Note: the PDK is modified. The flow below ran on ASAP7 with modified .lib files, in which the cells' delays, pin capacitances and power were randomly rescaled. The results are therefore not those of the original ASAP7. The other PDK files (.lef, .gds, wire RC) are unchanged.

### src/rtl/mem_access_unit.sv
// mem_access_unit
// Memory-stage load/store unit placed between the EX/MEM latch and a
// word-addressed data memory. It turns byte addresses into word addresses,
// extracts and extends byte/halfword loads, and performs sub-word stores as a
// two-cycle read-modify-write with a one-cycle stall. Results are registered
// into the MEM/WB fields it drives.
//
// Optional feature macro: MEM_ACCESS_ALIGN_CHECK_EN
//   defined   -> misaligned half/word accesses raise o_wb_exception, issue no
//                strobes and never stall.
//   undefined -> o_wb_exception stays 0 and the offending low address bits
//                are ignored (half uses address[1] only, word ignores [1:0]).

module mem_access_unit #(
    parameter int NB_DATA = 32,
    parameter int NB_REG  = 5
) (
    input  logic               i_clock,
    input  logic               i_reset,
    input  logic               i_valid,
    input  logic               i_mem_read,
    input  logic               i_mem_write,
    input  logic [1:0]         i_size,
    input  logic               i_unsigned,
    input  logic [NB_DATA-1:0] i_address,
    input  logic [NB_DATA-1:0] i_store_data,
    input  logic [NB_DATA-1:0] i_alu_result,
    input  logic               i_mem_to_reg,
    input  logic               i_reg_write,
    input  logic [NB_REG-1:0]  i_rd_addr,
    input  logic [NB_DATA-1:0] i_mem_read_data,
    output logic [NB_DATA-1:0] o_mem_address,
    output logic [NB_DATA-1:0] o_mem_write_data,
    output logic               o_mem_read_enable,
    output logic               o_mem_write_enable,
    output logic               o_mem_valid,
    output logic               o_stall,
    output logic               o_wb_valid,
    output logic               o_wb_reg_write,
    output logic               o_wb_exception,
    output logic [NB_DATA-1:0] o_wb_data,
    output logic [NB_REG-1:0]  o_wb_rd_addr
);

    localparam logic [0:0] ST_IDLE      = 1'b0;
    localparam logic [0:0] ST_RMW_WRITE = 1'b1;

    logic [0:0]         state_q,      state_d;
    logic [NB_DATA-1:0] rmwAddr_q,    rmwAddr_d;
    logic [NB_DATA-1:0] rmwData_q,    rmwData_d;
    logic [NB_DATA-1:0] rmwAlu_q,     rmwAlu_d;
    logic [NB_REG-1:0]  rmwRd_q,      rmwRd_d;
    logic               wbValid_q,    wbValid_d;
    logic               wbRegWrite_q, wbRegWrite_d;
    logic               wbExc_q,      wbExc_d;
    logic [NB_DATA-1:0] wbData_q,     wbData_d;
    logic [NB_REG-1:0]  wbRd_q,       wbRd_d;

    logic               sizeByte;
    logic               sizeHalf;
    logic               sizeWord;
    logic [1:0]         laneOffset;
    logic               misaligned;
    logic               accessReq;
    logic               doStore;
    logic               doLoad;
    logic               subWordStore;
    logic               excHit;
    logic [NB_DATA-1:0] wordAddr;
    logic [NB_DATA-1:0] mergedWord;
    logic [7:0]         loadByte;
    logic [15:0]        loadHalf;
    logic [NB_DATA-1:0] loadValue;

    // Decode the access: size, effective lane offset, alignment and request kind
    always_comb begin
        sizeByte = (i_size == 2'b00);
        sizeHalf = (i_size == 2'b01);
        sizeWord = i_size[1];
        if (sizeByte) begin
            laneOffset = i_address[1:0];
        end else if (sizeHalf) begin
            laneOffset = {i_address[1], 1'b0};
        end else begin
            laneOffset = 2'b00;
        end
`ifdef MEM_ACCESS_ALIGN_CHECK_EN
        misaligned = (sizeHalf & i_address[0]) | (sizeWord & (|i_address[1:0]));
`else
        misaligned = 1'b0;
`endif
        accessReq    = i_valid & (i_mem_read | i_mem_write);
        excHit       = accessReq & misaligned;
        doStore      = i_valid & i_mem_write & ~misaligned;
        doLoad       = i_valid & i_mem_read & ~i_mem_write & ~misaligned;
        subWordStore = doStore & ~sizeWord;
        wordAddr     = {2'b00, i_address[NB_DATA-1:2]};
    end

    // Merge the store lane(s) into the word currently held in memory
    always_comb begin
        mergedWord = i_mem_read_data;
        if (sizeByte) begin
            mergedWord[{laneOffset, 3'b000} +: 8] = i_store_data[7:0];
        end else if (sizeHalf) begin
            mergedWord[{laneOffset[1], 4'b0000} +: 16] = i_store_data[15:0];
        end
    end

    // Extract the loaded byte/half/word and sign- or zero-extend it
    always_comb begin
        loadByte = i_mem_read_data[{laneOffset, 3'b000} +: 8];
        loadHalf = i_mem_read_data[{laneOffset[1], 4'b0000} +: 16];
        if (sizeByte) begin
            loadValue = {{(NB_DATA-8){loadByte[7] & ~i_unsigned}}, loadByte};
        end else if (sizeHalf) begin
            loadValue = {{(NB_DATA-16){loadHalf[15] & ~i_unsigned}}, loadHalf};
        end else begin
            loadValue = i_mem_read_data;
        end
    end

    // Drive memory strobes and stall; everything is quiet while reset is high
    always_comb begin
        o_mem_address      = wordAddr;
        o_mem_write_data   = i_store_data;
        o_mem_read_enable  = 1'b0;
        o_mem_write_enable = 1'b0;
        o_stall            = 1'b0;
        if (!i_reset) begin
            if (state_q == ST_RMW_WRITE) begin
                o_mem_address      = rmwAddr_q;
                o_mem_write_data   = rmwData_q;
                o_mem_write_enable = 1'b1;
            end else if (subWordStore) begin
                o_mem_read_enable = 1'b1;
                o_stall           = 1'b1;
            end else if (doStore) begin
                o_mem_write_enable = 1'b1;
            end else if (doLoad) begin
                o_mem_read_enable = 1'b1;
            end
        end
        o_mem_valid = o_mem_read_enable | o_mem_write_enable;
    end

    // Next-state logic for the RMW sequencer and the MEM/WB fields
    always_comb begin
        state_d      = state_q;
        rmwAddr_d    = rmwAddr_q;
        rmwData_d    = rmwData_q;
        rmwAlu_d     = rmwAlu_q;
        rmwRd_d      = rmwRd_q;
        wbValid_d    = wbValid_q;
        wbRegWrite_d = wbRegWrite_q;
        wbExc_d      = wbExc_q;
        wbData_d     = wbData_q;
        wbRd_d       = wbRd_q;
        if (state_q == ST_RMW_WRITE) begin
            // The upstream latch still shows the same store; finish it from
            // the captured copy and retire it without a register write.
            state_d      = ST_IDLE;
            wbValid_d    = 1'b1;
            wbRegWrite_d = 1'b0;
            wbExc_d      = 1'b0;
            wbData_d     = rmwAlu_q;
            wbRd_d       = rmwRd_q;
        end else if (subWordStore) begin
            state_d      = ST_RMW_WRITE;
            rmwAddr_d    = wordAddr;
            rmwData_d    = mergedWord;
            rmwAlu_d     = i_alu_result;
            rmwRd_d      = i_rd_addr;
            wbValid_d    = 1'b0;
            wbRegWrite_d = 1'b0;
            wbExc_d      = 1'b0;
        end else begin
            wbValid_d    = i_valid;
            wbRegWrite_d = i_valid & i_reg_write & ~excHit;
            wbExc_d      = excHit;
            wbData_d     = i_mem_to_reg ? loadValue : i_alu_result;
            wbRd_d       = i_rd_addr;
        end
    end

    // State and MEM/WB registers with synchronous reset
    always_ff @(posedge i_clock) begin
        if (i_reset) begin
            state_q      <= ST_IDLE;
            rmwAddr_q    <= '0;
            rmwData_q    <= '0;
            rmwAlu_q     <= '0;
            rmwRd_q      <= '0;
            wbValid_q    <= 1'b0;
            wbRegWrite_q <= 1'b0;
            wbExc_q      <= 1'b0;
            wbData_q     <= '0;
            wbRd_q       <= '0;
        end else begin
            state_q      <= state_d;
            rmwAddr_q    <= rmwAddr_d;
            rmwData_q    <= rmwData_d;
            rmwAlu_q     <= rmwAlu_d;
            rmwRd_q      <= rmwRd_d;
            wbValid_q    <= wbValid_d;
            wbRegWrite_q <= wbRegWrite_d;
            wbExc_q      <= wbExc_d;
            wbData_q     <= wbData_d;
            wbRd_q       <= wbRd_d;
        end
    end

    assign o_wb_valid     = wbValid_q;
    assign o_wb_reg_write = wbRegWrite_q;
    assign o_wb_exception = wbExc_q;
    assign o_wb_data      = wbData_q;
    assign o_wb_rd_addr   = wbRd_q;

endmodule

### config.mk
export PLATFORM = asap7
export DESIGN_NAME = mem_access_unit
export DESIGN_NICKNAME = d
export VERILOG_FILES = /design/src/rtl/mem_access_unit.sv
export SDC_FILE = /design/constraint.sdc
export NUM_CORES = 1
export LEC_CHECK = 0
export ABC_AREA = 1
export BUFFER_PORTS_ARGS = -buffer_cell BUFx2_ASAP7_75t_R
export CAP_MARGIN = 20
export CORE_ASPECT_RATIO = 1.25
export CORE_MARGIN = 0.5
export CORE_UTILIZATION = 40
export CORNER = TC
export CTS_BUF_LIST = BUFx4_ASAP7_75t_R
export CTS_CLUSTER_SIZE = 12
export DETAILED_ROUTE_END_ITERATION = 6
export GPL_ROUTABILITY_DRIVEN = 0
export PLACE_DENSITY = 0.59
export SLEW_MARGIN = 30
export SYNTH_ARGS = -nofsm -noshare
export SYNTH_HDL_FRONTEND = slang
export SYNTH_SLANG_ARGS = --single-unit
export TC_NLDM_LIB_FILES = /design/modified/asap7sc7p5t_AO_RVT_TT_nldm_211120.lib /design/modified/asap7sc7p5t_INVBUF_RVT_TT_nldm_220122.lib /design/modified/asap7sc7p5t_OA_RVT_TT_nldm_211120.lib /design/modified/asap7sc7p5t_SIMPLE_RVT_TT_nldm_211120.lib /design/modified/asap7sc7p5t_SEQ_RVT_TT_nldm_220123.lib
export TNS_END_PERCENT = 10
### constraint.sdc
# times in ps, capacitances in fF
create_clock -name i_clock -period 460 [get_ports i_clock]
set_clock_uncertainty 15 [all_clocks]
set_input_delay 23 -clock i_clock [delete_from_list [all_inputs] [get_ports i_clock]]
set_output_delay 23 -clock i_clock [all_outputs]
set_load 1 [all_outputs]
### asap7_excerpts/config.mk
# Excerpt of asap7/config.mk
# The design's config.mk overrides what is set with ?=.
export DONT_USE_CELLS          = *x1p*_ASAP7* *xp*_ASAP7*
export DONT_USE_CELLS          += SDF* ICG*
export PLACE_DENSITY ?= 0.60
export MIN_ROUTING_LAYER       ?= M2
export MIN_CLK_ROUTING_LAYER   ?= M4
export MAX_ROUTING_LAYER       ?= M7
### asap7_excerpts/tech.lef
# Excerpt of asap7/lef/asap7_tech_1x_201209.lef
LAYER M1
  TYPE ROUTING ;
  DIRECTION VERTICAL ;
  PITCH 0.036 ;
  WIDTH 0.018 ;
END M1
LAYER M2
  TYPE ROUTING ;
  DIRECTION HORIZONTAL ;
  WIDTH 0.018 ;
  PITCH 0.045 0.036 ;
END M2
LAYER M3
  TYPE ROUTING ;
  DIRECTION VERTICAL ;
  PITCH 0.036 ;
  WIDTH 0.018 ;
END M3
LAYER M4
  TYPE ROUTING ;
  DIRECTION HORIZONTAL ;
  PITCH 0.048 ;
  WIDTH 0.024 ;
END M4
LAYER M5
  TYPE ROUTING ;
  DIRECTION VERTICAL ;
  PITCH 0.048 ;
  WIDTH 0.024 ;
END M5
LAYER M6
  TYPE ROUTING ;
  DIRECTION HORIZONTAL ;
  PITCH 0.064 ;
  WIDTH 0.032 ;
END M6
LAYER M7
  TYPE ROUTING ;
  DIRECTION VERTICAL ;
  PITCH 0.064 ;
  WIDTH 0.032 ;
  TYPE ROUTING ;
  DIRECTION VERTICAL ;
END M7
# Excerpt of asap7/lef/asap7sc7p5t_28_R_1x_220121a.lef
SITE asap7sc7p5t
  CLASS CORE ;
  SIZE 0.054 BY 0.270 ;
END asap7sc7p5t
### asap7_excerpts/setRC.tcl
# Excerpt of asap7/setRC.tcl
# kohm/um and fF/um, for estimates until the routed wires are extracted.
set_layer_rc -layer M2 -resistance 4.62311E-02 -capacitance 1.84542E-01
set_layer_rc -layer M3 -resistance 3.63251E-02 -capacitance 1.53955E-01
set_layer_rc -layer M4 -resistance 2.03083E-02 -capacitance 1.89434E-01
set_layer_rc -layer M5 -resistance 1.93005E-02 -capacitance 1.71593E-01
set_layer_rc -layer M6 -resistance 1.18619E-02 -capacitance 1.76146E-01
set_layer_rc -layer M7 -resistance 1.25311E-02 -capacitance 1.47030E-01
set_wire_rc -signal -resistance 3.23151E-02 -capacitance 1.73323E-01
set_wire_rc -clock -resistance 5.13971E-02 -capacitance 1.44549E-01
### asap7_excerpts/modified/cells.lib
/* modified .lib (not the original values) */
/* Excerpt of the modified library that the flow read. It holds, for a selection of cell families,
   the type with the most instances after synthesis (run 1). It also covers part of the worst setup
   path after layout (run 1). Delay tables are given for some arcs of that path, cut to the rows and
   columns near its slews and loads. The other tables are samples, cut to their first index points.
   All files have the units and conditions of the first. Other cells, attributes and tables are
   omitted. */
/* /design/modified/asap7sc7p5t_AO_RVT_TT_nldm_211120.lib (modified) */
library (asap7sc7p5t_AO_RVT_TT_nldm_211120) {
  delay_model : table_lookup;
  capacitive_load_unit (1,ff);
  leakage_power_unit : "1pW";
  time_unit : "1ps";
  voltage_unit : "1V";
  input_threshold_pct_fall : 50;
  input_threshold_pct_rise : 50;
  nom_voltage : 0.7;
  output_threshold_pct_fall : 50;
  output_threshold_pct_rise : 50;
  slew_lower_threshold_pct_fall : 10;
  slew_lower_threshold_pct_rise : 10;
  slew_upper_threshold_pct_fall : 90;
  slew_upper_threshold_pct_rise : 90;
  lu_table_template (delay_template_7x7_x1) {
    variable_1 : input_net_transition;
    variable_2 : total_output_net_capacitance;
  }
  cell (AO21x1_ASAP7_75t_R) {
    area : 0.08748;
    leakage_power () {
      value : 143.173;
    }
    pin (Y) {
      direction : output;
      function : "(A1 * A2) + (B)";
      timing () {
        related_pin : "A1";
        timing_sense : positive_unate;
        timing_type : combinational;
        cell_rise (delay_template_7x7_x1) {
          index_1 ("5, 10");
          index_2 ("0.72, 1.44");
          values ( \
            "18.8479, 22.5473", \
            "20.1003, 23.7979" \
          );
        }
      }
    }
    pin (A1) {
      direction : input;
      capacitance : 0.494862;
    }
    pin (A2) {
      direction : input;
      capacitance : 0.507318;
    }
    pin (B) {
      direction : input;
      capacitance : 0.507956;
    }
  }
}
/* /design/modified/asap7sc7p5t_INVBUF_RVT_TT_nldm_220122.lib (modified) */
library (asap7sc7p5t_INVBUF_RVT_TT_nldm_211120) {
  lu_table_template (delay_template_7x7_x1) {
    variable_1 : input_net_transition;
    variable_2 : total_output_net_capacitance;
  }
  power_lut_template (power_template_7x7_x1) {
    variable_1 : input_transition_time;
    variable_2 : total_output_net_capacitance;
  }
  cell (BUFx2_ASAP7_75t_R) {
    area : 0.0729;
    leakage_power () {
      value : 170.532;
    }
    pin (Y) {
      direction : output;
      function : "A";
      timing () {
        related_pin : "A";
        timing_sense : positive_unate;
        timing_type : combinational;
        cell_fall (delay_template_7x7_x1) {
          index_1 ("5, 10, 20");
          index_2 ("1.44, 2.88");
          values ( \
            "21.2393, 24.7454", \
            "23.1774, 26.7084", \
            "27.4094, 30.842" \
          );
        }
      }
    }
    pin (A) {
      direction : input;
      capacitance : 0.432766;
    }
  }
  cell (BUFx3_ASAP7_75t_R) {
    area : 0.08748;
    pin (Y) {
      direction : output;
      function : "A";
      timing () {
        related_pin : "A";
        timing_sense : positive_unate;
        timing_type : combinational;
        cell_fall (delay_template_7x7_x1) {
          index_1 ("80, 160");
          index_2 ("11.52, 23.04, 46.08");
          values ( \
            "57.8675, 72.4603, 101.225", \
            "72.4411, 87.2633, 116.068" \
          );
        }
      }
    }
    pin (A) {
      direction : input;
      capacitance : 0.509968;
    }
  }
  cell (INVx1_ASAP7_75t_R) {
    area : 0.04374;
    leakage_power () {
      value : 65.9949;
    }
    pin (Y) {
      direction : output;
      function : "!A";
      timing () {
        related_pin : "A";
        timing_sense : negative_unate;
        timing_type : combinational;
        cell_rise (delay_template_7x7_x1) {
          index_1 ("5, 10, 20");
          index_2 ("0.72, 1.44, 2.88");
          values ( \
            "6.21643, 8.85712, 14.018", \
            "7.82942, 10.4543, 15.5816", \
            "10.4339, 13.7417, 19.0481" \
          );
        }
      }
      internal_power () {
        related_pin : "A";
        rise_power (power_template_7x7_x1) {
          index_1 ("5, 10");
          index_2 ("0.72, 1.44, 2.88");
          values ( \
            "0.133734, 0.137233, 0.139597", \
            "0.127861, 0.131162, 0.132173" \
          );
        }
      }
    }
    pin (A) {
      direction : input;
      capacitance : 0.446348;
    }
  }
}
/* /design/modified/asap7sc7p5t_OA_RVT_TT_nldm_211120.lib (modified) */
library (asap7sc7p5t_OA_RVT_TT_nldm_211120) {
  lu_table_template (delay_template_7x7_x1) {
    variable_1 : input_net_transition;
    variable_2 : total_output_net_capacitance;
  }
  cell (OA21x2_ASAP7_75t_R) {
    area : 0.10206;
    leakage_power () {
      value : 161.818;
    }
    pin (Y) {
      direction : output;
      function : "(A1 * B) + (A2 * B)";
      timing () {
        related_pin : "A2";
        timing_sense : positive_unate;
        timing_type : combinational;
        cell_fall (delay_template_7x7_x1) {
          index_1 ("20, 40, 80, 160");
          index_2 ("1.44, 2.88");
          values ( \
            "35.3293, 39.6583", \
            "42.8525, 47.2065", \
            "53.6614, 58.2834", \
            "68.7991, 73.7651" \
          );
        }
      }
    }
    pin (A1) {
      direction : input;
      capacitance : 0.510309;
    }
    pin (A2) {
      direction : input;
      capacitance : 0.5381;
    }
    pin (B) {
      direction : input;
      capacitance : 0.526842;
    }
  }
}
/* /design/modified/asap7sc7p5t_SIMPLE_RVT_TT_nldm_211120.lib (modified) */
library (asap7sc7p5t_SIMPLE_RVT_TT_nldm_211120) {
  lu_table_template (delay_template_7x7_x1) {
    variable_1 : input_net_transition;
    variable_2 : total_output_net_capacitance;
  }
  power_lut_template (power_template_7x7_x1) {
    variable_1 : input_transition_time;
    variable_2 : total_output_net_capacitance;
  }
  cell (AND3x1_ASAP7_75t_R) {
    area : 0.08748;
    leakage_power () {
      value : 95.722;
    }
    pin (Y) {
      direction : output;
      function : "(A * B * C)";
      timing () {
        related_pin : "A";
        timing_sense : positive_unate;
        timing_type : combinational;
        cell_rise (delay_template_7x7_x1) {
          index_1 ("5, 10, 20");
          index_2 ("0.72, 1.44");
          values ( \
            "15.5513, 18.2368", \
            "16.4713, 19.1904", \
            "18.5062, 21.1471" \
          );
        }
      }
    }
    pin (A) {
      direction : input;
      capacitance : 0.542575;
    }
    pin (B) {
      direction : input;
      capacitance : 0.508774;
    }
    pin (C) {
      direction : input;
      capacitance : 0.508107;
    }
  }
  cell (NAND2x1_ASAP7_75t_R) {
    area : 0.08748;
    leakage_power () {
      value : 133.204;
    }
    pin (Y) {
      direction : output;
      function : "(!A) + (!B)";
      timing () {
        related_pin : "A";
        timing_sense : negative_unate;
        timing_type : combinational;
        cell_rise (delay_template_7x7_x1) {
          index_1 ("5, 10");
          index_2 ("0.72, 1.44, 2.88");
          values ( \
            "7.05643, 9.07208, 13.0035", \
            "8.2229, 10.3047, 14.223" \
          );
        }
      }
      internal_power () {
        related_pin : "B";
        rise_power (power_template_7x7_x1) {
          index_1 ("5, 10, 20");
          index_2 ("0.72, 1.44");
          values ( \
            "0.267575, 0.278219", \
            "0.257048, 0.265388", \
            "0.246635, 0.25298" \
          );
        }
      }
    }
    pin (A) {
      direction : input;
      capacitance : 0.70303;
    }
    pin (B) {
      direction : input;
      capacitance : 0.703135;
    }
  }
  cell (NOR2x1_ASAP7_75t_R) {
    area : 0.08748;
    leakage_power () {
      value : 71.3946;
    }
    pin (Y) {
      direction : output;
      function : "(!A * !B)";
    }
    pin (A) {
      direction : input;
      capacitance : 1.01137;
    }
    pin (B) {
      direction : input;
      capacitance : 1.02735;
    }
  }
  cell (NOR2x2_ASAP7_75t_R) {
    area : 0.1458;
    pin (Y) {
      direction : output;
      function : "(!A * !B)";
      timing () {
        related_pin : "A";
        timing_sense : negative_unate;
        timing_type : combinational;
        cell_fall (delay_template_7x7_x1) {
          index_1 ("20, 40, 80, 160");
          index_2 ("11.52, 23.04");
          values ( \
            "28.8734, 46.4303", \
            "35.524, 53.437", \
            "47.7512, 66.8739", \
            "64.8655, 90.4039" \
          );
        }
      }
    }
    pin (A) {
      direction : input;
      capacitance : 1.9501;
    }
    pin (B) {
      direction : input;
      capacitance : 2.07134;
    }
  }
  cell (OR3x1_ASAP7_75t_R) {
    area : 0.08748;
    leakage_power () {
      value : 108.665;
    }
    pin (Y) {
      direction : output;
      function : "(A) + (B) + (C)";
      timing () {
        related_pin : "A";
        timing_sense : positive_unate;
        timing_type : combinational;
        cell_rise (delay_template_7x7_x1) {
          index_1 ("5, 10");
          index_2 ("0.72, 1.44");
          values ( \
            "10.2446, 12.601", \
            "11.5349, 13.8869" \
          );
        }
      }
    }
    pin (A) {
      direction : input;
      capacitance : 0.419971;
    }
    pin (B) {
      direction : input;
      capacitance : 0.392674;
    }
    pin (C) {
      direction : input;
      capacitance : 0.392877;
    }
  }
  cell (TIELOx1_ASAP7_75t_R) {
    area : 0.04374;
    leakage_power () {
      value : 1.50659;
    }
    pin (L) {
      direction : output;
      function : "0";
    }
  }
}
/* /design/modified/asap7sc7p5t_SEQ_RVT_TT_nldm_220123.lib (modified) */
library (asap7sc7p5t_SEQ_RVT_TT_nldm_220123) {
  lu_table_template (delay_template_7x7) {
    variable_1 : input_net_transition;
    variable_2 : total_output_net_capacitance;
  }
  power_lut_template (passive_power_template_7x1) {
    variable_1 : input_transition_time;
  }
  cell (DFFHQNx1_ASAP7_75t_R) {
    area : 0.2916;
    leakage_power () {
      value : 195.276;
    }
    pin (QN) {
      direction : output;
      function : "IQN";
    }
    pin (CLK) {
      direction : input;
      capacitance : 0.332315;
      internal_power () {
        when : "(!D * !QN)";
        fall_power (passive_power_template_7x1) {
          index_1 ("5, 10");
          values ( \
            "0.56236, 0.558997" \
          );
        }
      }
    }
    pin (D) {
      direction : input;
      capacitance : 0.391175;
    }
    ff (IQN,IQNN) {
      clocked_on : "CLK";
      next_state : "!D";
    }
  }
  cell (DFFHQNx2_ASAP7_75t_R) {
    area : 0.30618;
    pin (QN) {
      direction : output;
      function : "IQN";
      timing () {
        related_pin : "CLK";
        timing_sense : non_unate;
        timing_type : rising_edge;
        cell_rise (delay_template_7x7) {
          index_1 ("20, 40");
          index_2 ("2.88, 5.76, 11.52");
          values ( \
            "68.0448, 77.42, 92.4945", \
            "73.7354, 83.117, 98.1893" \
          );
        }
      }
    }
    pin (CLK) {
      direction : input;
      capacitance : 0.332401;
    }
    pin (D) {
      direction : input;
      capacitance : 0.39132;
    }
    ff (IQN,IQNN) {
      clocked_on : "CLK";
      next_state : "!D";
    }
  }
}
# results with the modified .lib
## Cells and area after synthesis (run 1), for the excerpt's cell types

Instances and area:

| library cell | count | total area (um^2) |
|---|---|---|
| NAND2x1 | 398 | 34.817 |
| INVx1 | 317 | 13.866 |
| AO21x1 | 158 | 13.822 |
| DFFHQNx1 | 139 | 40.532 |
| OR3x1 | 79 | 6.911 |
| OA21x2 | 62 | 6.328 |
| BUFx2 | 62 | 4.520 |
| NOR2x1 | 37 | 3.237 |
| BUFx3 | 22 | 1.925 |
| AND3x1 | 17 | 1.487 |
| NOR2x2 | 1 | 0.146 |
| TIELOx1 | 1 | 0.044 |
| types not in the excerpt (16) | 255 | 32.659 |
| all cells | 1548 | 160.293 |

## Worst setup path after layout (run 1), arc by arc

With extracted wires. A load is pins plus wire; the timer also models wire resistance, so a delay can differ from the table's value at that load.

- Path type: flip-flop to output port
- Launch clock arrival: 87.2 ps

Arc by arc:

| library cell | pins | transitions | input wire delay (ps) | slew at the input (ps) | output load (fF) | cell delay (ps) | arrival at the output (ps) |
|---|---|---|---|---|---|---|---|
| DFFHQNx2 | CLK -> QN | rise -> rise | 0.0 | 23.9 | 10.24 | 89.9 | 177.1 |
| NOR2x2 | A -> Y | rise -> fall | 0.4 | 66.4 | 18.91 | 52.9 | 230.4 |
| BUFx3 | A -> Y | fall -> fall | 6.4 | 81.0 | 16.60 | 61.0 | 297.7 |
| OA21x2 | A2 -> Y | fall -> fall | 7.3 | 58.9 | 0.82 | 46.0 | 351.1 |
| BUFx2 | A -> Y | fall -> fall | 0.1 | 13.3 | 1.21 | 24.0 | 375.2 |

- Arrival time: 375.3 ps
- Required time: 422.0 ps
- Slack: 46.7 ps

# results with the modified .lib
==> results.txt, run 1 <==
----------------------------------------------------
[Logic synthesis]
  Synthesized area ... 160.3 µm²
  Number of library cell types mapped by synthesis ... 28
  Number of warnings reported in the yosys synthesis log ... 1
  Post-synth top flop ... DFFHQNx1
  Cells after Synth ... 1548
  List of most frequent post-synthesis cells ... NAND2x1 (398), INVx1 (317), AO21x1 (158)
  Synthesized area per cell ... 0.1035 µm²
  Proportion of synthesized chip area in sequential cells ... 0.2529
  Biggest area contributors in the synthesized netlist ... DFFHQNx1 (25%), NAND2x1 (22%), INVx1 (8.7%)
  Share of the synthesized area in the top cell type ... 0.2529
  Cell type contributing the most total cell area after synthesis ... DFFHQNx1
  Post-synthesis register bit count ... 139
  Cell with the most instances after synthesis ... NAND2x1
  Share of synthesized flip-flops with an asynchronous set or reset ... 0

[Route]
  Final routed wire length divided by cell count ... 1.834 µm
  M4 Routed Length ... 343 µm
  Mean number of vias per cell ... 6.111
  Total M3 wirelength after detailed routing ... 2195 µm
  Count of vias placed by the detailed router ... 14100
  M2 routed wirelength after detailed routing ... 1543 µm
  Sum of routed wire length over all layers ... 4234 µm
  Detail Route Antenna Nets ... 0
  Remaining DRCs ... 0
  Number of design-rule violations left by the first detailed-router iteration ... 290
  Detailed Routing Iterations Pass 1 ... 4

[Finish]
  Nets@finish ... 2274
  Inserted Diodes ... 0
  Total area of multi-input combinational cells ... 93.30 µm²
  Fillers ... 2394
  Layout Area Growth over Synthesis ... 29.47%
  Cell area after layout ... 207.5 µm²
  Total area of sequential cells ... 40.55 µm²
  Fraction of layout cells with a size suffix above 1 ... 0.3825

[Placement]
  I/O Buffers ... 247
  Total half-perimeter wirelength after legalization and detailed placement ... 2881 µm
  Area of placed instances ... 175.0 µm²
  Post-Place Worst Slack ... 129.1 ps

[Setup path]
  Critical register-to-register path startpoint ... state_q
  Worst setup path class ... reg -> out
  Req. time, crit path ... 422 ps
  Signal arrival time at the worst endpoint ... 375 ps
  Crit Path Max Fanout ... 24
  Cell count of the worst reg-to-reg path ... 7
  Crit. End Element ... output port
  Flop2flop setup slack ... 107 ps
  Sort of element at the start of the critical path ... flop
  RR Endpoint ... rmwAddr_q[18]

[Timing]
  F_max ... 2420 MHz
  Pin slew with the least headroom to its limit ... 203.6 ps
  Slew Limit Headroom ... 0.3637
  Final hold viol count ... 0
  Setup-violating endpoint count in the final report ... 0
  Final count of pins violating max slew ... 0
  Minimum clock period after layout ... 413.3 ps
  Setup slack of the critical path after layout ... 46.74 ps
  TNS Setup ... 0 ps
  Setup repair after global routing missed its margin ... false
  Final worst path period share ... 0.8984

[Clocking]
  Number of H-tree branching levels ... 4
  Clock edge transition at the registers on the reported setup and hold paths ... 24 ps
  Clock net sink count ... 139
  Buffer type at the clock tree root ... BUFx4
  Post-CTS Setup Inserts ... 0
  CTS max path bufs ... 2
  CTS tree ... done
  Number of clock buffers inserted by TritonCTS ... 17
  Worst skew pair latency ... 88 ps

[Power]
  Static power due to leakage ... 0.2066 µW
  Worst-case vdd ir drop ... 1.985 mV
  Total power density per cell area ... 4686 nW/µm²

[Floorplan]
  Y dimension of the die ... 23.38 µm
  Starting Density ... 0.4063
  Number of top-level pins ... 251
  Placement row count ... 82
  Die footprint ... 442.0 µm²
  Width of the die ... 18.90 µm
  Core Box Area ... 394.5 µm²

[Run]
  Max Cap Violations ... 0

[Global route]
  Total global routing overflow ... 0
  Total routing usage reported by global routing ... 0.1159
  Largest net degree at the start of global routing ... 87
  First-pass GRT wire length ... 6604 µm
  Via count of the first global-routing pass ... 13690

[Outcome]
  Outcome ... completed

[Worst hold path]
  Destination of the worst hold path ... o_wb_data[12]
  Startpoint of the worst hold path ... i_alu_result[12]
  Min-Delay Path Depth ... 10
  Type of the worst min-delay path ... in -> reg

----------------------------------------------------
how the worst max path moves through the flow:
stage                 startpoint           endpoint  slack [ps]
floorplan                state_q   o_mem_address[0]         222
global placement    i_address[1]      o_wb_data[13]         132
detailed placement  i_address[1]      o_wb_data[19]         129
CTS                      state_q  o_mem_address[21]          43
global route             state_q  o_mem_address[21]          27
finish                   state_q  o_mem_address[19]          47
layer usage:
layer	part of all wire	GRT usage	vias to the layer above
M7	0	0	-
M6	0	0	0
M5	0.036	0.03132	0
M4	0.081	0.02791	178
M3	0.52	0.2518	774
M2	0.36	0.2486	7264
M1	-	-	5888
layout by cell type (no fill, tap or decap), types with 17 or more instances in the layout:
cell type / count
AND3x1: 17
AO21x1: 158
AOI21x1: 25
BUFx2: 652
BUFx4: 20
DFFHQNx1: 138
INVx1: 316
INVx2: 43
NAND2x1: 398
NAND3x1: 70
NOR2x1: 37
OA21x2: 62
OAI21x1: 42
OAI22x1: 32
OR3x1: 79
worst max-delay path, cell delays in order, from the launching register on:
cell      delay (ps)
DFFHQNx2          90
NOR2x2            53
BUFx3             61
OA21x2            46
BUFx2             24
registers in the layout, summed over array words and instances (netlist names), 5 cells and up:
| signal | flops |
|---|---|
| o_wb_data | 32 |
| o_wb_rd_addr | 5 |
| rmwAddr_q | 30 |
| rmwAlu_q | 32 |
| rmwData_q | 32 |
| rmwRd_q | 5 |
cell families after synthesis:
| family | synth area share |
|---|---|
| simple gates | 0.3785 |
| buf+inv | 0.1648 |
| compound gates | 0.2036 |
| other cells | 0.0002729 |
| flops | 0.2529 |
metrics by stage:
| stage | utilization | hold WS, ps | std cells | total power [µW] |
|---|---|---|---|---|
| detailed placement | 0.4435 | 36.14 | 1870 | 679.1 |
| global placement | 0.4435 | 36.15 | 1870 | 678.2 |
| finish | 0.5260 | 6.619 | 2308 | 972.6 |
| CTS | 0.5216 | -30.33 | 2284 | 971.4 |
| floorplan | - | 14.46 | 1550 | 607.9 |
| global route | 0.5260 | 0.5914 | 2308 | 1005 |
power breakdown:
group / internal (µW) / switching (µW)
Clock: 123 / 111
Combinational: 214 / 137
Sequential: 374 / 13.5
Total: 711 / 262
what timing repair did:
| action | 4_1_cts | 5_1_grt |
|---|---|---|
| hold buffers | 382 | 24 |
| hold endpoints to repair | 139 | 13 |
| resized for setup | 0 | 0 |
final cells by class:
| cell class | instances | share of cell area |
|---|---|---|
| Clock inverter | 12 | 0.004496 |
| Clock buffer | 20 | 0.009836 |
| Tie cell | 3 | 0.0006323 |
| Inverter | 357 | 0.07847 |
| Sequential cell | 139 | 0.1954 |
| Multi-Input combinational cell | 943 | 0.4496 |
| Tap cell | 164 | 0.02304 |
| Timing Repair Buffer | 670 | 0.2386 |
(Power assumes the default switching activity.)
==> inputs of run 2 (changes only) <==
--- a/config.mk
+++ b/config.mk
@@ -13,5 +13,4 @@
 export CORE_UTILIZATION = 40
 export CORNER = TC
-export CTS_BUF_LIST = BUFx4_ASAP7_75t_R
 export CTS_CLUSTER_SIZE = 12
 export DETAILED_ROUTE_END_ITERATION = 6
==> constraint.sdc (replaced) <==
# times in ps, capacitances in fF
create_clock -name i_clock -period 460 [get_ports i_clock]
set_clock_uncertainty 15 [all_clocks]
set_input_delay 138 -clock i_clock [delete_from_list [all_inputs] [get_ports i_clock]]
set_output_delay 138 -clock i_clock [all_outputs]
set_load 1 [all_outputs]
# results with the modified .lib
==> results.txt, run 2 (synthesis gave the netlist of run 1 again) <==
----------------------------------------------------
[Power]
  Total power density per cell area ... 6938 nW/µm² (was 4686 nW/µm²)
  Worst-case vdd ir drop ... 3.404 mV (was 1.985 mV)
  Static power due to leakage ... 0.1794 µW (was 0.2066 µW)

[Route]
  Total M3 wirelength after detailed routing ... 1974 µm (was 2195 µm)
  Final routed wire length divided by cell count ... 2.030 µm (was 1.834 µm)
  Detailed Routing Iterations Pass 1 ... 6 (was 4)
  Detail Route Antenna Nets ... 0 (unchanged)
  Mean number of vias per cell ... 6.389 (was 6.111)
  Number of design-rule violations left by the first detailed-router iteration ... 171 (was 290)
  M2 routed wirelength after detailed routing ... 1463 µm (was 1543 µm)
  Count of vias placed by the detailed router ... 12230 (was 14100)
  Sum of routed wire length over all layers ... 3886 µm (was 4234 µm)
  M4 Routed Length ... 300 µm (was 343 µm)
  Remaining DRCs ... 0 (unchanged)
  Max layer used ... M5 (unchanged)

[Clocking]
  Number of clock buffers inserted by TritonCTS ... 17 (unchanged)
  Clock edge transition at the registers on the reported setup and hold paths ... 14 ps (was 24 ps)
  Hold buffer count at cts ... 0 (was 382)
  Clock net sink count ... 139 (unchanged)
  CTS tree ... done (unchanged)
  Number of H-tree branching levels ... 4 (unchanged)
  Post_cts resized ... 0 (unchanged)
  Worst skew pair latency ... 85 ps (was 88 ps)
  Buffer type at the clock tree root ... BUFx8 (was BUFx4)
  CTS max path bufs ... 2 (unchanged)
  Post-CTS Setup Inserts ... 0 (unchanged)

[Timing]
  F_max ... 2229 MHz (was 2420 MHz)
  TNS Setup ... 0 ps (unchanged)
  Final count of pins violating max slew ... 0 (unchanged)
  Setup repair after global routing missed its margin ... false (unchanged)
  Final hold viol count ... 0 (unchanged)
  Worst hold margin ... 50.84 ps (was 6.619 ps)
  Setup-violating endpoint count in the final report ... 0 (unchanged)
  Final worst path period share ... 0.9752 (was 0.8984)
  Minimum clock period after layout ... 448.6 ps (was 413.3 ps)
  Slew Limit Headroom ... 0.3776 (was 0.3637)
  Pin slew with the least headroom to its limit ... 199.2 ps (was 203.6 ps)

[Finish]
  Final standard cell count with taps included and fillers excluded ... 1914 (was 2308)
  Total area of multi-input combinational cells ... 93.30 µm² (unchanged)
  Fraction of layout cells with a size suffix above 1 ... 0.2434 (was 0.3825)
  Total area of sequential cells ... 40.55 µm² (unchanged)
  Most common cell after layout, fill and taps aside ... NAND2x1 (was BUFx2)
  Inserted Diodes ... 0 (unchanged)
  Nets@finish ... 1880 (was 2274)
  Fillers ... 2277 (was 2394)
  Layout Area Growth over Synthesis ... 15.31% (was 29.47%)
  Leading cell types in the layout, fill and taps excluded ... NAND2x1 (398), INVx1 (316), BUFx2 (247) (was BUFx2 (652), NAND2x1 (398), INVx1 (316))

[Placement]
  I/O Buffers ... 247 (unchanged)
  Total half-perimeter wirelength after legalization and detailed placement ... 2903 µm (was 2881 µm)
  Number of placed instances, taps included ... 1882 (was 1870)

[Setup path]
  Flop2flop setup slack ... 110 ps (was 107 ps)
  Crit. End Element ... output port (unchanged)
  Req. time, crit path ... 307 ps (was 422 ps)
  Worst setup path class ... in -> out (was reg -> out)
  Sort of element at the start of the critical path ... primary input (was flop)
  Crit Path Max Fanout ... 31 (was 24)
  RR Endpoint ... o_wb_data[8] (was rmwAddr_q[18])
  Signal arrival time at the worst endpoint ... 296 ps (was 375 ps)
  Critical register-to-register path startpoint ... state_q (unchanged)
  Cell count of the worst reg-to-reg path ... 8 (was 7)

[Worst hold path]
  Min-Delay Path Depth ... 2 (was 10)
  Startpoint of the worst hold path ... rmwAddr_q[25] (was i_alu_result[12])
  Type of the worst min-delay path ... reg -> reg (was in -> reg)
  Destination of the worst hold path ... rmwAddr_q[25] (was o_wb_data[12])

[Global route]
  Total global routing overflow ... 0 (unchanged)
  Largest net degree at the start of global routing ... 77 (was 87)
  Via count of the first global-routing pass ... 11420 (was 13690)
  First-pass GRT wire length ... 5931 µm (was 6604 µm)
  Total routing usage reported by global routing ... 0.1064 (was 0.1159)

[Floorplan]
  Core Box Area ... 394.5 µm² (unchanged)
  Number of top-level pins ... 251 (unchanged)
  Placement row count ... 82 (unchanged)
  Die footprint ... 442.0 µm² (unchanged)
  Y dimension of the die ... 23.38 µm (unchanged)
  Starting Density ... 0.4063 (unchanged)
  Width of the die ... 18.90 µm (unchanged)

[Run]
  Max Cap Violations ... 0 (unchanged)

[Outcome]
  Outcome ... completed (unchanged)

----------------------------------------------------
## run 2: changes by cell type in the layout (fill, tap and decap cells not counted), sizes merged
| cell | before | now |
|---|---|---|
| BUF | 690 | 297 |
| CKINVDC | 0 | 4 |
| INV | 369 | 364 |
## run 2: worst max path at each step
stage / startpoint / end / slack (ps)
after floorplan: i_reset / o_mem_address[0] / 22
after global routing: state_q / o_mem_write_data[15] / 0.3
after CTS: state_q / o_mem_write_data[15] / 9
final: i_reset / o_mem_write_data[2] / 11
after detailed placement: i_reset / o_mem_write_data[2] / 15
after global placement: i_reset / o_mem_write_data[2] / 16
## run 2: area by class of cell
| class | instances | area share |
|---|---|---|
| sequential | 139 | 0.2194 |
| multi-input combinational | 943 | 0.5048 |
| clock inverter | 11 | 0.01025 |
| tie | 3 | 0.0007099 |
| tap | 164 | 0.02587 |
| clock buffer | 21 | 0.03621 |
| inverter | 357 | 0.08811 |
| timing repair buffer | 276 | 0.1147 |
## run 2: where the power goes
group	internal [µW]	switching (µW)	leakage, µW
Clock	466	145	0.0149
Combinational	155	124	0.138
Sequential	378	13.4	0.0265
## run 2: per-stage QoR
| stage | worst slack, ps | instance area (µm²) | total power [µW] | util |
|---|---|---|---|---|
| 3_3_place_gp | 16.08 | 176.2 | 680.9 | 0.4467 |
| 3_5_place_dp | 15.07 | 176.2 | 681.8 | 0.4467 |
| 2_1_floorplan | 21.91 | 160.4 | 607.9 | - |
| 6_report | 11.41 | 184.8 | 1282 | 0.4685 |
| 4_1_cts | 8.819 | 184.8 | 1290 | 0.4685 |
| 5_1_grt | 0.3207 | 184.8 | 1316 | 0.4685 |
## run 2: worst max-delay path, cell delays in order
cell and delay [ps]:
BUFx3 22, NOR2x2 22, BUFx6f 43, OA21x2 41, BUFx2 23
## run 2: layer usage
layer	track usage	vias up
M1	-	5099
M7	0	-
M5	0.03168	0
M2	0.2327	6343
M4	0.02747	173
M3	0.2239	614
M6	0	0
==> inputs of run 3 (changes only) <==
Settings changed: SETUP_SLACK_MARGIN from default to 30.0.
# results with the modified .lib
==> results.txt, run 3 (synthesis gave the netlist of run 1 again) <==
----------------------------------------------------
[Setup path]
  Worst setup path class ... in -> out (unchanged)
  Crit. End Element ... output port (unchanged)
  Sort of element at the start of the critical path ... primary input (unchanged)
  Req. time, crit path ... 307 ps (about the same)
  Signal arrival time at the worst endpoint ... 291 ps (was 296 ps)
  Crit Path Max Fanout ... 7 (was 31)
  Cell count of the worst reg-to-reg path ... 9 (was 8)

[Clocking]
  Number of H-tree branching levels ... 4 (unchanged)
  CTS max path bufs ... 2 (unchanged)
  Clock net sink count ... 139 (unchanged)
  Buffer type at the clock tree root ... BUFx8 (unchanged)
  Clock edge transition at the registers on the reported setup and hold paths ... 13 ps (was 14 ps)
  Worst skew pair latency ... 89 ps (was 85 ps)
  CTS tree ... done (unchanged)
  Number of clock buffers inserted by TritonCTS ... 17 (unchanged)
  Hold buffer count at cts ... 0 (unchanged)

[Power]
  Static power due to leakage ... 0.1911 µW (was 0.1794 µW)
  Worst-case vdd ir drop ... 3.820 mV (was 3.404 mV)
  Total power density per cell area ... 6874 nW/µm² (was 6938 nW/µm²)

[Route]
  Mean number of vias per cell ... 6.384 (was 6.389)
  Detail Route Antenna Nets ... 0 (unchanged)
  Number of design-rule violations left by the first detailed-router iteration ... 204 (was 171)
  Count of vias placed by the detailed router ... 12300 (was 12230)
  Remaining DRCs ... 0 (unchanged)
  Detailed Routing Iterations Pass 1 ... 4 (was 6)
  Sum of routed wire length over all layers ... 3952 µm (was 3886 µm)
  Final routed wire length divided by cell count ... 2.052 µm (was 2.030 µm)

[Timing]
  Minimum clock period after layout ... 443.6 ps (was 448.6 ps)
  Final count of pins violating max slew ... 0 (unchanged)
  F_max ... 2254 MHz (was 2229 MHz)
  Final worst path period share ... 0.9644 (was 0.9752)
  Slew Limit Headroom ... 0.3276 (was 0.3776)
  TNS Setup ... 0 ps (unchanged)
  Setup-violating endpoint count in the final report ... 0 (unchanged)
  Worst hold margin ... 50.89 ps (was 50.84 ps)
  Final hold viol count ... 0 (unchanged)
  Pin slew with the least headroom to its limit ... 215.2 ps (was 199.2 ps)
  Setup repair after global routing missed its margin ... true (was false)

[Global route]
  Largest net degree at the start of global routing ... 77 (unchanged)
  Via count of the first global-routing pass ... 11600 (was 11420)
  Global routing usage on M4 ... 0.03397 (was 0.02747)
  Total routing usage reported by global routing ... 0.1071 (was 0.1064)
  First-pass GRT wire length ... 5993 µm (was 5931 µm)
  GRT Max-Usage Layer ... M2 (unchanged)
  Total global routing overflow ... 0 (unchanged)
  M2 demand-to-capacity share in global routing ... 0.2274 (was 0.2327)
  Routing usage on M3 ... 0.2249 (was 0.2239)

[Placement]
  Area of placed instances ... 176.1 µm² (was 176.2 µm²)
  Number of placed instances, taps included ... 1880 (was 1882)
  Total half-perimeter wirelength after legalization and detailed placement ... 2897 µm (was 2903 µm)
  I/O Buffers ... 247 (unchanged)

[Floorplan]
  Starting Density ... 0.4063 (unchanged)
  Number of top-level pins ... 251 (unchanged)
  Y dimension of the die ... 23.38 µm (unchanged)
  Die footprint ... 442.0 µm² (unchanged)
  Width of the die ... 18.90 µm (unchanged)
  Placement row count ... 82 (unchanged)
  Core Box Area ... 394.5 µm² (unchanged)

[Finish]
  Cell area after layout ... 188.2 µm² (was 184.8 µm²)
  Most common cell after layout, fill and taps aside ... NAND2x1 (unchanged)
  Fraction of layout cells with a size suffix above 1 ... 0.2486 (was 0.2434)
  Inserted Diodes ... 0 (unchanged)
  Layout Area Growth over Synthesis ... 17.42% (was 15.31%)
  Nets@finish ... 1893 (was 1880)
  Final standard cell count with taps included and fillers excluded ... 1926 (was 1914)
  Leading cell types in the layout, fill and taps excluded ... NAND2x1 (398), INVx1 (316), BUFx2 (237) (was NAND2x1 (398), INVx1 (316), BUFx2 (247))
  Fillers ... 2267 (was 2277)

[Worst hold path]
  Type of the worst min-delay path ... reg -> reg (unchanged)
  Min-Delay Path Depth ... 2 (unchanged)

[Run]
  Max Cap Violations ... 0 (unchanged)

[Outcome]
  Outcome ... completed (unchanged)

----------------------------------------------------
run 3: cell types whose count changed in the layout (fill, tap and decap cells not counted), sizes merged:
cell and delta:
INV -1, BUF +13
run 3: per-stage QoR:
stage            util  setup slack [ps]  power [µW]
4_1_cts        0.4732             18.25        1300
3_3_place_gp   0.4464             13.97       680.7
5_1_grt        0.4771             11.28        1328
3_5_place_dp   0.4464             11.76       681.7
6_report       0.4771             16.36        1294
2_1_floorplan       -             29.73       608.1
run 3: what timing repair did:
item | 4_1_cts | 5_1_grt
setup endpoints to repair | 60 | 64
pin swaps | 1 | 1
gates resized for setup | 20 | 26
cloned | 5 | 7
setup buffers | 3 | 0
run 3: layer usage:
metal | share of wire | vias to the layer above | routed length, µm
M7 | 0 | - | 0
M5 | 0.043 | 0 | 171
M2 | 0.37 | 6379 | 1468
M4 | 0.080 | 178 | 316
M6 | 0 | 0 | 0
M1 | - | 5124 | -
M3 | 0.51 | 614 | 1997
run 3: critical path, stage by stage:
cell	delay, ps
BUFx4f	19
NOR2x2	16
BUFx12f	28
BUFx6f	26
NAND2x1	7
OA21x2	27
BUFx2	22
run 3: path summary, 6_finish.rpt:
check,from,end,slack (ps)
max reg2reg,state_q,o_wb_data[8],99
min reg2reg,rmwAddr_q[2],rmwAddr_q[2],51
max,i_reset,o_mem_write_data[6],16
min,rmwAddr_q[2],rmwAddr_q[2],51
run 3: report_power, final:
group	internal, µW	leakage, µW	switching (µW)	total (µW)
Sequential	378	0.0265	13.6	392
Clock	474	0.0151	144	618
Combinational	160	0.149	124	284
Total	1010	0.191	282	1290
run 3: area by class of cell:
type / count / area, µm² / share of cell area
multi-input combinational: 943 / 93.30 / 0.4957
timing repair buffer: 289 / 24.51 / 0.1302
clock buffer: 21 / 6.794 / 0.03610
inverter: 357 / 16.29 / 0.08653
sequential: 139 / 40.55 / 0.2154
clock inverter: 10 / 1.866 / 0.009916
tie: 3 / 0.1312 / 0.0006972
tap: 164 / 4.782 / 0.02541
